File: src/rtl/addsub_accumulator.sv
// Handshaked sequencer and result register around an external 4-bit adder/subtractor.
// Optional build macro ADDSUB_SATURATE_EN clamps acc on unsigned carry/borrow.
module addsub_accumulator #(
  parameter int WIDTH = 4
) (
  input  logic             clk,
  input  logic             rst_n,
  input  logic             in_valid,
  output logic             in_ready,
  input  logic [1:0]       in_op,
  input  logic [WIDTH-1:0] in_data,
  output logic [WIDTH-1:0] as_a,
  output logic [WIDTH-1:0] as_b,
  output logic             as_subt,
  input  logic [WIDTH-1:0] as_sum,
  input  logic             as_cout,
  output logic             out_valid,
  input  logic             out_ready,
  output logic [WIDTH-1:0] acc,
  output logic             carry,
  output logic             zero,
  output logic             ovf,
  output logic             ovf_sticky
);

  localparam logic [1:0] IDLE = 2'd0;
  localparam logic [1:0] EXEC = 2'd1;
  localparam logic [1:0] DONE = 2'd2;

  localparam logic [1:0] OP_LOAD  = 2'b00;
  localparam logic [1:0] OP_ADD   = 2'b01;
  localparam logic [1:0] OP_SUB   = 2'b10;
  localparam logic [1:0] OP_CLEAR = 2'b11;

  logic [1:0]       state, state_nxt;
  logic [1:0]       op_r;
  logic [WIDTH-1:0] opnd_r;
  logic [WIDTH-1:0] acc_r, acc_nxt;
  logic             carry_r, carry_nxt;
  logic             ovf_r, ovf_nxt;
  logic             sticky_r, sticky_nxt;
  logic             ovf_add, ovf_sub;
  logic             exec;

  assign exec      = (state == EXEC);
  assign in_ready  = (state == IDLE);
  assign out_valid = (state == DONE);

  // The adder only sees the operand while executing; otherwise b/subt rest at zero.
  assign as_a    = acc_r;
  assign as_b    = exec ? opnd_r : '0;
  assign as_subt = exec && (op_r == OP_SUB);

  assign ovf_add = (acc_r[WIDTH-1] == opnd_r[WIDTH-1]) && (as_sum[WIDTH-1] != acc_r[WIDTH-1]);
  assign ovf_sub = (acc_r[WIDTH-1] != opnd_r[WIDTH-1]) && (as_sum[WIDTH-1] != acc_r[WIDTH-1]);

  always_comb begin
    state_nxt = state;
    case (state)
      IDLE:    if (in_valid) state_nxt = EXEC;
      EXEC:    state_nxt = DONE;
      DONE:    if (out_ready) state_nxt = IDLE;
      default: state_nxt = IDLE;
    endcase
  end

  always_comb begin
    acc_nxt    = acc_r;
    carry_nxt  = carry_r;
    ovf_nxt    = ovf_r;
    sticky_nxt = sticky_r;
    if (exec) begin
      case (op_r)
        OP_LOAD: begin
          acc_nxt   = opnd_r;
          carry_nxt = 1'b0;
          ovf_nxt   = 1'b0;
        end
        OP_ADD: begin
`ifdef ADDSUB_SATURATE_EN
          acc_nxt    = as_cout ? '1 : as_sum;
`else
          acc_nxt    = as_sum;
`endif
          carry_nxt  = as_cout;
          ovf_nxt    = ovf_add;
          sticky_nxt = sticky_r | ovf_add;
        end
        OP_SUB: begin
`ifdef ADDSUB_SATURATE_EN
          acc_nxt    = as_cout ? as_sum : '0;
`else
          acc_nxt    = as_sum;
`endif
          carry_nxt  = as_cout;
          ovf_nxt    = ovf_sub;
          sticky_nxt = sticky_r | ovf_sub;
        end
        default: begin
          acc_nxt    = '0;
          carry_nxt  = 1'b0;
          ovf_nxt    = 1'b0;
          sticky_nxt = 1'b0;
        end
      endcase
    end
  end

  always_ff @(posedge clk or negedge rst_n) begin
    if (!rst_n) begin
      state    <= IDLE;
      op_r     <= OP_LOAD;
      opnd_r   <= '0;
      acc_r    <= '0;
      carry_r  <= 1'b0;
      ovf_r    <= 1'b0;
      sticky_r <= 1'b0;
    end else begin
      state    <= state_nxt;
      acc_r    <= acc_nxt;
      carry_r  <= carry_nxt;
      ovf_r    <= ovf_nxt;
      sticky_r <= sticky_nxt;
      if (in_ready && in_valid) begin
        op_r   <= in_op;
        opnd_r <= in_data;
      end
    end
  end

  assign acc        = acc_r;
  assign carry      = carry_r;
  assign ovf        = ovf_r;
  assign ovf_sticky = sticky_r;
  assign zero       = (acc_r == '0);

endmodule

File: config.mk
export PLATFORM = asap7
export DESIGN_NAME = addsub_accumulator
export DESIGN_NICKNAME = d
export VERILOG_FILES = /design/src/rtl/addsub_accumulator.sv
export SDC_FILE = /design/constraint.sdc
export NUM_CORES = 1
export LEC_CHECK = 0
export ABC_AREA = 0
export BUFFER_PORTS_ARGS = -buffer_cell BUFx2_ASAP7_75t_R
export CAP_MARGIN = 25
export CORE_MARGIN = 0.75
export CORE_UTILIZATION = 50
export CORNER = TC
export DETAILED_ROUTE_END_ITERATION = 8
export PLACE_DENSITY_LB_ADDON = 0.05
export SLEW_MARGIN = 20
export SYNTH_ARGS = -nofsm -noshare
export SYNTH_HDL_FRONTEND = slang
export SYNTH_SLANG_ARGS = --single-unit
File: constraint.sdc
# times in ps, capacitances in fF
create_clock -name clk -period 210 [get_ports clk]
set_input_delay 63 -clock clk [delete_from_list [all_inputs] [get_ports clk]]
set_output_delay 63 -clock clk [all_outputs]
set_load 0.5 [all_outputs]
**Word-level counts from Yosys, hierarchy flattened**

Index checks and enable logic that the tools add are counted.

- Equality and inequality tests: 9
- Multiplexer cells: 8
- Bitwise gates (word level): 3
- Reductions and logical operators: 10

Operators by type and width:

| kind | number |
|---|---|
| one-hot mux 4 bit (2 select lines) | 1 |
| one-hot mux 2 bit (3 select lines) | 1 |
| equality test 2 x 1 -> 1 bit (second input constant) | 2 |
| equality test 2 bit (second input constant) | 2 |
| logical AND 1 bit | 4 |
| zero test 2 bit | 2 |
| zero test 4 bit | 1 |
| 2-to-1 mux 2 bit | 2 |
| 2-to-1 mux 4 bit | 1 |
| AND reduction 2 bit | 2 |
| one-hot mux 1 bit (3 select lines) | 1 |
| != test 1 bit | 2 |
| != test 2 x 1 -> 1 bit (second input constant) | 1 |
| != test 2 bit (second input constant) | 1 |
| bitwise OR 1 bit | 2 |
| one-hot mux 1 bit (2 select lines) | 1 |
| OR reduction 2 bit | 1 |
| equality test 1 bit | 1 |
| 2-to-1 mux 1 bit | 1 |
| NOT 1 bit | 1 |

- Register bits after elaboration: 15
- Output and inout port bits: 19
- Logic and storage cells: 37

**Longest topological paths before layout**

Gate-level depths: netlist of the first run.

- Depth in word-level cells: 4
- Mapped depth: 5
- Mapped depth without buffers: 4

**Least setup slack after synthesis of the first run**

No wires, ideal clock.

- Path kind: register -> output
- Start point: register state[0]
- End point: output port as_subt
- Arrival: 138.5 ps
- Setup slack: 8.5 ps
- Cell stages (with the launch flop): 4
- Path through: DFFASRHQNx1 > INVx3 > AND2x4 > AND3x1

- Cells in the longest elaborated chain, start to end: 2

Ends and longest elaborated chain:

| element | line | source |
|---|---|---|
| from (decl) | 35 | `logic [1:0] state, state_nxt;` |
| from (signal assigned) | 119 | `state <= state_nxt;` |
| equality test 2 x 1 -> 1 bit | 45 | `assign exec = (state == EXEC);` |
| logical AND 1 bit | 52 | `assign as_subt = exec && (op_r == OP_SUB);` |
| to (decl) | 14 | `output logic as_subt,` |

Every way passes these cells.

**Worst setup path in the final report of the first run**

Same ends and word-level chain as after synthesis.

==> results.sh, run 1 <==
export IMPL_status="finished, violations left"
export IMPL_violations="negative setup slack"
export IMPL_pre_cts_ws_ps=0.751
export IMPL_numCtsBuffers=3
export IMPL_crit_chain="INVx3, AND2x4, AND3x1, BUFx3"
export IMPL_row_count=18
export IMPL_utilization=0.759
export IMPL_track_usage=0.0727
export IMPL_fin_nets=168
export IMPL_grt_use_m3=0.150
export IMPL_crit_type="flip-flop to output pin"
export IMPL_netlist_instances=89
export IMPL_max_clock_path_buffers=2
export IMPL_first_pass_iters=3
export IMPL_cellInternalPower_uw=398
export IMPL_place_congestion=0.490
export IMPL_skew_ps=2.76
export IMPL_core_area_um2=24.4
export IMPL_worst_setup_path_start_kind="flip-flop"
export IMPL_ios=34
export IMPL_cpMaxStageDelayCell="DFFASRHQNx1"
export IMPL_seqPwrFrac=0.301
export IMPL_die_area_um2=43.0
export IMPL_cap_viol_max_count=0
export IMPL_critPathArrivalTime_ps=196
export IMPL_irDropWorstVdd_v=0.0155
export IMPL_slew_violations=0
export IMPL_synth_flop_cell="DFFASRHQNx1"
export IMPL_slew_limit_headroom=0.745
export IMPL_die_x_um=6.56
export IMPL_drt_vias_per_instance=5.18
export IMPL_h_tree_depth=1
export IMPL_synth_async_reset_ratio=1.00
export IMPL_grt_pass1_wl_um=387
export IMPL_ys_seq_area_frac=0.444
export IMPL_endpoint_kind="output pin"
export IMPL_fin_crit_sh=1.23
export IMPL_critPathMaxStageDelay_ps=72
export IMPL_drc=0
export IMPL_hpwl_um=181
export IMPL_postCtsHoldBufs=0
export IMPL_worst_slack_ps=-49.2
export IMPL_grt_overflow_total=0
export IMPL_path_delay_family="flip-flops"
export IMPL_p_sw_frac=0.346
export IMPL_die_y_um=6.56
export IMPL_synth_area_um2=12.8
export IMPL_p_leak_uw=0.0142
export IMPL_cts_clk_slew_worst_paths_ps=27
export IMPL_grt_util_m2=0.139
export IMPL_cp_num_buf_inv=2
export IMPL_worst_pin_slew_ps=81.5
export IMPL_finalHoldViolations=0
export IMPL_min_path_type="primary input to async pin"
export IMPL_avgRoutedWirePerCell_um=1.26
export IMPL_gr_usage_m4=0.0279
export IMPL_grt_max_degree=16
export IMPL_cts_root_buf="BUFx2"
export IMPL_power_density_nw_per_um2=32800
export IMPL_p_comb_frac=0.624
export IMPL_synth_cell_type_count=25
export IMPL_path_max_fanout=3
export IMPL_routed_wl_um=237
export IMPL_drt_iter0_drc=26
export IMPL_start_util=0.524
export IMPL_clkPwrFrac=0.075
export IMPL_vias=973
export IMPL_io_buffers=33
export IMPL_switchingPower_uw=210
export IMPL_period_needed_ps=259
export IMPL_ys_seq_elements=15
export IMPL_critPathRequiredTime_ps=147
export IMPL_synth_warnings=1
export IMPL_fmax_mhz=3860
export IMPL_globalRoute_busiestLayer="M3"
export IMPL_syn_avg_cell_area_um2=0.144
export IMPL_rsz0062_at_grt="true"
export IMPL_cts_sinks=15
export IMPL_drive_above_1_share=0.566
export IMPL_setup_viol=12
export IMPL_clk_insertion_delay_late_ps=43
export IMPL_ant_nets=0
export IMPL_diodes=0
export IMPL_cts_tree="done"
export IMPL_area_growth_pct=44.8
export IMPL_grt_pass1_vias=962
## timing repair
item / CTS / global route
cloned: 0 / 0
endpoints found under the setup margin: 14 / 28
pin swaps: 4 / 2
setup buffers: 6 / 4
gates resized for setup: 14 / 10
## power by group through the flow
| stage | sequential (µW) | combinational (µW) | clock (µW) |
|---|---|---|---|
| after floorplan | 179 | 243 | 0 |
| after global placement | 189 | 298 | 0 |
| after detailed placement | 190 | 302 | 0 |
| after CTS | 185 | 350 | 45.7 |
| after global routing | 187 | 398 | 48.5 |
| final | 183 | 380 | 45.7 |
## cell usage after synthesis (2+ instances only)
cell type    instances  share of area
AO21x2               6          0.048
NOR2x1              13          0.089
BUFx2                4          0.023
AND2x2               6          0.041
BUFx6f               2          0.023
AO21x1               8          0.055
INVx3                2          0.011
OA22x2               3          0.034
INVx1                9          0.031
DFFASRHQNx1         15           0.44
AND4x1               2          0.016
OA21x2               4          0.032
AND3x1               3          0.021
## cells by family (layout without fill, tap and decap cells)
kind of cell	count (synthesis)	count (layout)	share of synthesized area
simple gates	28	28	0.212
compound gates	23	23	0.189
buf+inv	19	68	0.113
flops	15	15	0.444
xor+xnor	3	3	0.0387
other cells	1	15	0.00342
## stage by stage
step                      std cells  hold slack [ps]  instance area [µm²]  TNS (ps)  total power [µW]
final                           188             20.1                 18.5      -330               609
after global routing            188             20.8                 18.5      -440               633
after CTS                       184             20.7                 18.0      -354               581
after detailed placement        174             72.2                 16.8         0               492
after global placement          174             71.4                 16.8         0               487
after floorplan                 103             41.8                 13.4         0               422
## placed cells by master (no fill, tap or decap)
cell type	synthesis	final
AND3x1	3	3
AO221x1	1	1
AND2x2	6	5
INVx2	1	4
BUFx3	0	30
OR3x1	1	1
INVx1	9	6
AO21x1	8	8
XOR2x2	1	1
AO21x2	6	6
OAI21x1	1	1
BUFx2	4	22
XNOR2x2	1	1
AND2x4	1	2
AND3x4	1	1
XOR2x1	1	1
TIEHIx1	1	15
NAND2x2	1	1
AND4x1	2	2
DFFASRHQNx1	15	15
OA21x2	4	4
NOR2x1	13	13
OA22x2	3	3
INVx3	2	2
BUFx6f	2	4
## routing by layer
metal / wire length [µm] / part of all wire
M2: 88 / 0.37
M3: 116 / 0.49
M7: 0 / 0
M5: 14 / 0.059
M6: 0 / 0
M4: 18 / 0.076
## final cells by class
cell class / count / area [µm²]
clock buffers: 4 / 0.292
fillers: 148 / 5.88
inverters: 12 / 0.642
multi-input cells: 54 / 5.69
flip-flops and latches: 15 / 5.69
well taps: 36 / 1.05
tie cells: 15 / 0.656
repair buffers: 52 / 4.52
## registers in the layout, indices dropped and copies added (netlist names)
name	count
opnd_r	4
ovf_sticky	1
op_r	2
state	2
ovf	1
carry	1
acc	4
## worst paths after layout
check / start / end / slack (ps) / cells after the start
min: rst_n / op_r[1] / 20 / 1
min reg2reg: carry / carry / 72 / 2
min in group clk: in_data[1] / opnd_r[1] / 37 / 2
max: state[0] / as_subt / -49 / 4
max in group asynchronous: rst_n / carry / 171 / 1
max reg2reg: acc[3] / ovf / -3 / 5
No activity file was read; power rests on OpenSTA's default activity.
==> inputs of run 2 (changes only) <==
--- a/config.mk
+++ b/config.mk
@@ -12,7 +12,7 @@
 export CORE_UTILIZATION = 50
 export CORNER = TC
 export DETAILED_ROUTE_END_ITERATION = 8
-export PLACE_DENSITY_LB_ADDON = 0.05
+export PLACE_DENSITY = 0.86
 export SLEW_MARGIN = 20
 export SYNTH_ARGS = -nofsm -noshare
 export SYNTH_HDL_FRONTEND = slang
==> results.sh, run 2 (same netlist as run 1, synthesis figures left out) <==
export IMPL_status="finished, violations left"
export IMPL_violations="negative setup slack"
export IMPL_fillers=140
export IMPL_first_pass_iters=3
export IMPL_finalHoldViolations=0
export IMPL_wl_m4_um=24
export IMPL_cap_viol_max_count=0
export IMPL_ios=34
export IMPL_cts_sinks=15
export IMPL_place_congestion=0.490
export IMPL_cts_root_buf="BUFx2"
export IMPL_power_uw=604
export IMPL_cts_clk_slew_worst_paths_ps=29
export IMPL_critPathMaxStageDelay_ps=72
export IMPL_route_m3_wl_um=137
export IMPL_crit_type="flip-flop to output pin"
export IMPL_skew_ps=4.22
export IMPL_crit_chain="INVx3, AND2x4, AND3x1, BUFx3"
export IMPL_p_leak_uw=0.0138
export IMPL_drc=0
export IMPL_instances_no_fill=187
export IMPL_h_tree_depth=1
export IMPL_slew_limit_headroom=0.802
export IMPL_cts_tree="done"
export IMPL_io_buffers=33
export IMPL_grt_max_degree=16
export IMPL_hpwl_um=192
export IMPL_placed_cell_area_um2=16.8
export IMPL_area_growth_pct=43.4
export IMPL_row_count=18
export IMPL_drt_m2_wl_um=81
export IMPL_die_x_um=6.56
export IMPL_final_cell_area_um2=18.4
export IMPL_clk_insertion_delay_late_ps=43
export IMPL_drt_iter0_drc=26
export IMPL_worst_setup_path_start_kind="flip-flop"
export IMPL_drt_vias_per_instance=5.25
export IMPL_die_y_um=6.56
export IMPL_setup_viol=13
export IMPL_worst_slack_ps=-51.4
export IMPL_vias=982
export IMPL_core_area_um2=24.4
export IMPL_max_clock_path_buffers=2
export IMPL_critPathRequiredTime_ps=147
export IMPL_slew_violations=0
export IMPL_layout_commonest_cell="BUFx3"
export IMPL_r2r_cells=5
export IMPL_drive_above_1_share=0.570
export IMPL_power_density_nw_per_um2=32900
export IMPL_fin_nets=167
export IMPL_track_usage=0.0735
export IMPL_avgRoutedWirePerCell_um=1.35
export IMPL_dp_cells=174
export IMPL_setup_tns_ps=-349
export IMPL_start_util=0.524
export IMPL_grt_overflow_total=0
export IMPL_irDropWorstVdd_v=0.0126
export IMPL_path_max_fanout=3
export IMPL_critPathArrivalTime_ps=198
export IMPL_diodes=0
export IMPL_r2r_slack_ps=-2
export IMPL_fmax_mhz=3820
export IMPL_die_area_um2=43.0
export IMPL_worst_pin_slew_ps=63.5
export IMPL_final_cell_mix="BUFx3 (30), BUFx2 (22), DFFASRHQNx1 (15), TIEHIx1 (15), NOR2x1 (13)"
export IMPL_numCtsBuffers=3
export IMPL_ant_nets=0
export IMPL_rsz0062_at_grt="true"
export IMPL_cpMaxStageDelayCell="DFFASRHQNx1"
export IMPL_pre_cts_ws_ps=0.0912
export IMPL_crit_start="state[0]"
export IMPL_grt_pass1_wl_um=404
export IMPL_period_needed_ps=261
export IMPL_min_path_type="primary input to async pin"
export IMPL_grt_pass1_vias=987
export IMPL_worstReg2RegStart="acc[3]"
export IMPL_endpoint_kind="output pin"
export IMPL_reg2reg_to="ovf"
export IMPL_fin_crit_sh=1.24
export IMPL_routed_wl_um=253
run 2: cell count changes in the layout (fill, tap and decap cells not counted), sizes merged:
| cell | delta |
|---|---|
| AND3 | +1 |
| BUF | -2 |
run 2: area by class of cell:
class	count	area (µm²)	share of cell area
tap	36	1.05	0.0572
timing repair buffer	50	4.23	0.230
sequential	15	5.69	0.310
clock buffer	4	0.292	0.0159
multi-input combinational	55	5.79	0.315
inverter	12	0.656	0.0357
tie	15	0.656	0.0357
run 2: layer usage:
metal | track usage | vias to the layer above | share of wire
M7 | 0 | - | 0
M6 | 0 | 0 | 0
M5 | 0.0259 | 0 | 0.040
M4 | 0.0259 | 19 | 0.095
M3 | 0.164 | 63 | 0.54
M2 | 0.140 | 507 | 0.32
M1 | - | 393 | -
run 2: power breakdown:
| group | internal (µW) | total [µW] | switching [µW] |
|---|---|---|---|
| logic | 230 | 373 | 144 |
| registers | 141 | 185 | 43.5 |
| clock network | 19.4 | 46.1 | 26.7 |
run 2: repair_timing:
| item | in CTS | in global routing |
|---|---|---|
| resized for setup | 15 | 7 |
| pin swaps | 4 | 2 |
| cloned | 0 | 1 |
| hold buffers | 0 | 0 |
| endpoints found under the setup margin | 14 | 26 |
| setup buffers | 6 | 3 |
run 2: through the flow:
| step | utilization | hold slack, ps |
|---|---|---|
| final | 0.752 | 19.3 |
| after global routing | 0.752 | 20.6 |
| after CTS | 0.735 | 20.8 |
| after detailed placement | 0.689 | 71.9 |
| after global placement | 0.689 | 71.3 |
| after floorplan | - | 41.8 |
run 2: critical path: cells and delay by family, from the launching register on:
kind	cells	cell delay, ps
buffers and inverters	2	35
and+or+nand+nor	2	47
DFF	1	72
run 2: how the worst max path moves through the flow:
stage                    to  slack (ps)  cells past startpoint
floorplan           as_subt           9                      3
global route        as_subt         -56                      4
global placement    as_subt         0.7                      4
finish              as_subt         -51                      4
detailed placement  as_subt        0.09                      4
CTS                 as_subt         -50                      4
==> inputs of run 3 (changes only) <==
--- a/config.mk
+++ b/config.mk
@@ -13,6 +13,7 @@
 export CORNER = TC
 export DETAILED_ROUTE_END_ITERATION = 8
 export PLACE_DENSITY = 0.86
+export SETUP_SLACK_MARGIN = 40.0
 export SLEW_MARGIN = 20
 export SYNTH_ARGS = -nofsm -noshare
 export SYNTH_HDL_FRONTEND = slang
==> results.sh, run 3 (same netlist as run 1, synthesis figures left out) <==
export IMPL_grt_pass1_vias=1034
export IMPL_grt_max_degree=16
export IMPL_die_y_um=6.56
export IMPL_final_cell_mix="BUFx3 (40), BUFx2 (18), DFFASRHQNx1 (15), TIEHIx1 (15), NOR2x1 (10)"
export IMPL_drt_iter0_drc=7
export IMPL_numCtsBuffers=3
export IMPL_cap_viol_max_count=0
export IMPL_fin_crit_sh=1.24
export IMPL_grt_pass1_wl_um=448
export IMPL_layout_commonest_cell="BUFx3"
export IMPL_rsz0062_at_grt="true"
export IMPL_clk_insertion_delay_late_ps=44
export IMPL_io_buffers=33
export IMPL_h_tree_depth=1
export IMPL_critPathArrivalTime_ps=197
export IMPL_irDropWorstVdd_v=0.0158
export IMPL_ios=34
export IMPL_p_leak_uw=0.0162
export IMPL_grt_overflow_total=0
export IMPL_worst_slack_ps=-50.2
export IMPL_avgRoutedWirePerCell_um=1.39
export IMPL_slew_limit_headroom=0.799
export IMPL_cts_tree="done"
export IMPL_fin_nets=178
export IMPL_path_delay_family="flip-flops"
export IMPL_drc=0
export IMPL_cts_clk_slew_worst_paths_ps=28
export IMPL_fillers=106
export IMPL_worst_pin_slew_ps=64.3
export IMPL_fmax_mhz=3840
export IMPL_endpoint_kind="output pin"
export IMPL_slew_violations=0
export IMPL_row_count=18
export IMPL_finalHoldViolations=0
export IMPL_power_density_nw_per_um2=33900
export IMPL_path_max_fanout=3
export IMPL_first_pass_iters=4
export IMPL_status="finished, violations left"
export IMPL_critPathMaxStageDelay_ps=72
export IMPL_drt_vias_per_instance=5.42
export IMPL_cp_num_buf_inv=2
export IMPL_ant_nets=0
export IMPL_place_congestion=0.469
export IMPL_period_needed_ps=260
export IMPL_min_path_type="primary input to async pin"
export IMPL_drive_above_1_share=0.617
export IMPL_track_usage=0.0851
export IMPL_pre_cts_ws_ps=1.13
export IMPL_crit_chain="INVx3, AND2x4, AND3x1, BUFx3"
export IMPL_cts_root_buf="BUFx2"
export IMPL_hpwl_um=187
export IMPL_die_x_um=6.56
export IMPL_cpMaxStageDelayCell="DFFASRHQNx1"
export IMPL_area_growth_pct=56.0
export IMPL_crit_type="flip-flop to output pin"
export IMPL_die_area_um2=43.0
export IMPL_whs_ps=18.4
export IMPL_diodes=0
export IMPL_worst_setup_path_start_kind="flip-flop"
export IMPL_vias=1074
export IMPL_skew_ps=3.86
export IMPL_critPathRequiredTime_ps=147
export IMPL_cts_sinks=15
export IMPL_setup_viol=21
export IMPL_max_clock_path_buffers=2
export IMPL_routed_wl_um=276
export IMPL_violations="negative setup slack"
export IMPL_core_area_um2=24.4
export IMPL_start_util=0.524
## run 3: changes by cell type in the layout (fill, tap and decap cells not counted), sizes merged
cell	change
BUF	+11
## run 3: power by group
group	total (µW)	switching [µW]	internal, µW
sequential	178	36.6	141
combinational	453	171	282
clock	46.9	27.5	19.4
## run 3: what timing repair did
| action | in CTS | in global routing |
|---|---|---|
| resized for setup | 26 | 7 |
| setup endpoints to repair | 33 | 34 |
| hold buffers | 0 | 0 |
| setup buffers | 12 | 6 |
| pin swaps | 10 | 5 |
| cloned | 1 | 0 |
## run 3: layout make-up
cell class / count / area [µm²] / area share
tie cells: 15 / 0.656 / 0.0328
multi-input cells: 55 / 6.12 / 0.307
well taps: 36 / 1.05 / 0.0526
repair buffers: 61 / 5.51 / 0.276
inverters: 12 / 0.656 / 0.0328
clock buffers: 4 / 0.292 / 0.0146
flip-flops and latches: 15 / 5.69 / 0.285
## run 3: through the flow
step	area, µm²	instances	power (µW)	setup TNS, ps	util
after floorplan	13.6	103	432	0	-
after global placement	17.1	175	499	0	0.700
after detailed placement	17.1	175	506	0	0.700
after CTS	19.2	192	637	-371	0.789
after global routing	20.0	198	705	-541	0.818
final	20.0	198	678	-392	0.818
## run 3: worst reg2reg max path, stage delays in order (launching register included)
cell	delay, ps
DFFASRHQNx1	72
INVx3	19
AND2x4	23
BUFx3	16
BUFx4f	17
BUFx6f	17
AND3x1	24
AO21x2	16
## run 3: path summary, 6_finish.rpt
kind                             from          to  slack (ps)  cells after the start
max in group asynchronous       rst_n  ovf_sticky         171                      1
min in group clk           in_data[1]   opnd_r[1]          34                      2
max reg2reg                  state[0]       carry         -10                      7
max                          state[0]     as_subt         -50                      4
min reg2reg                       ovf         ovf          74                      2
min                             rst_n   opnd_r[1]          18                      1
## run 3: per-layer routing
metal	vias up	global-route usage	wire, µm
M7	-	0	0
M6	0	0	0
M5	0	0.0466	16
M4	21	0.0259	27
M3	76	0.193	143
M2	562	0.147	89
M1	415	-	-
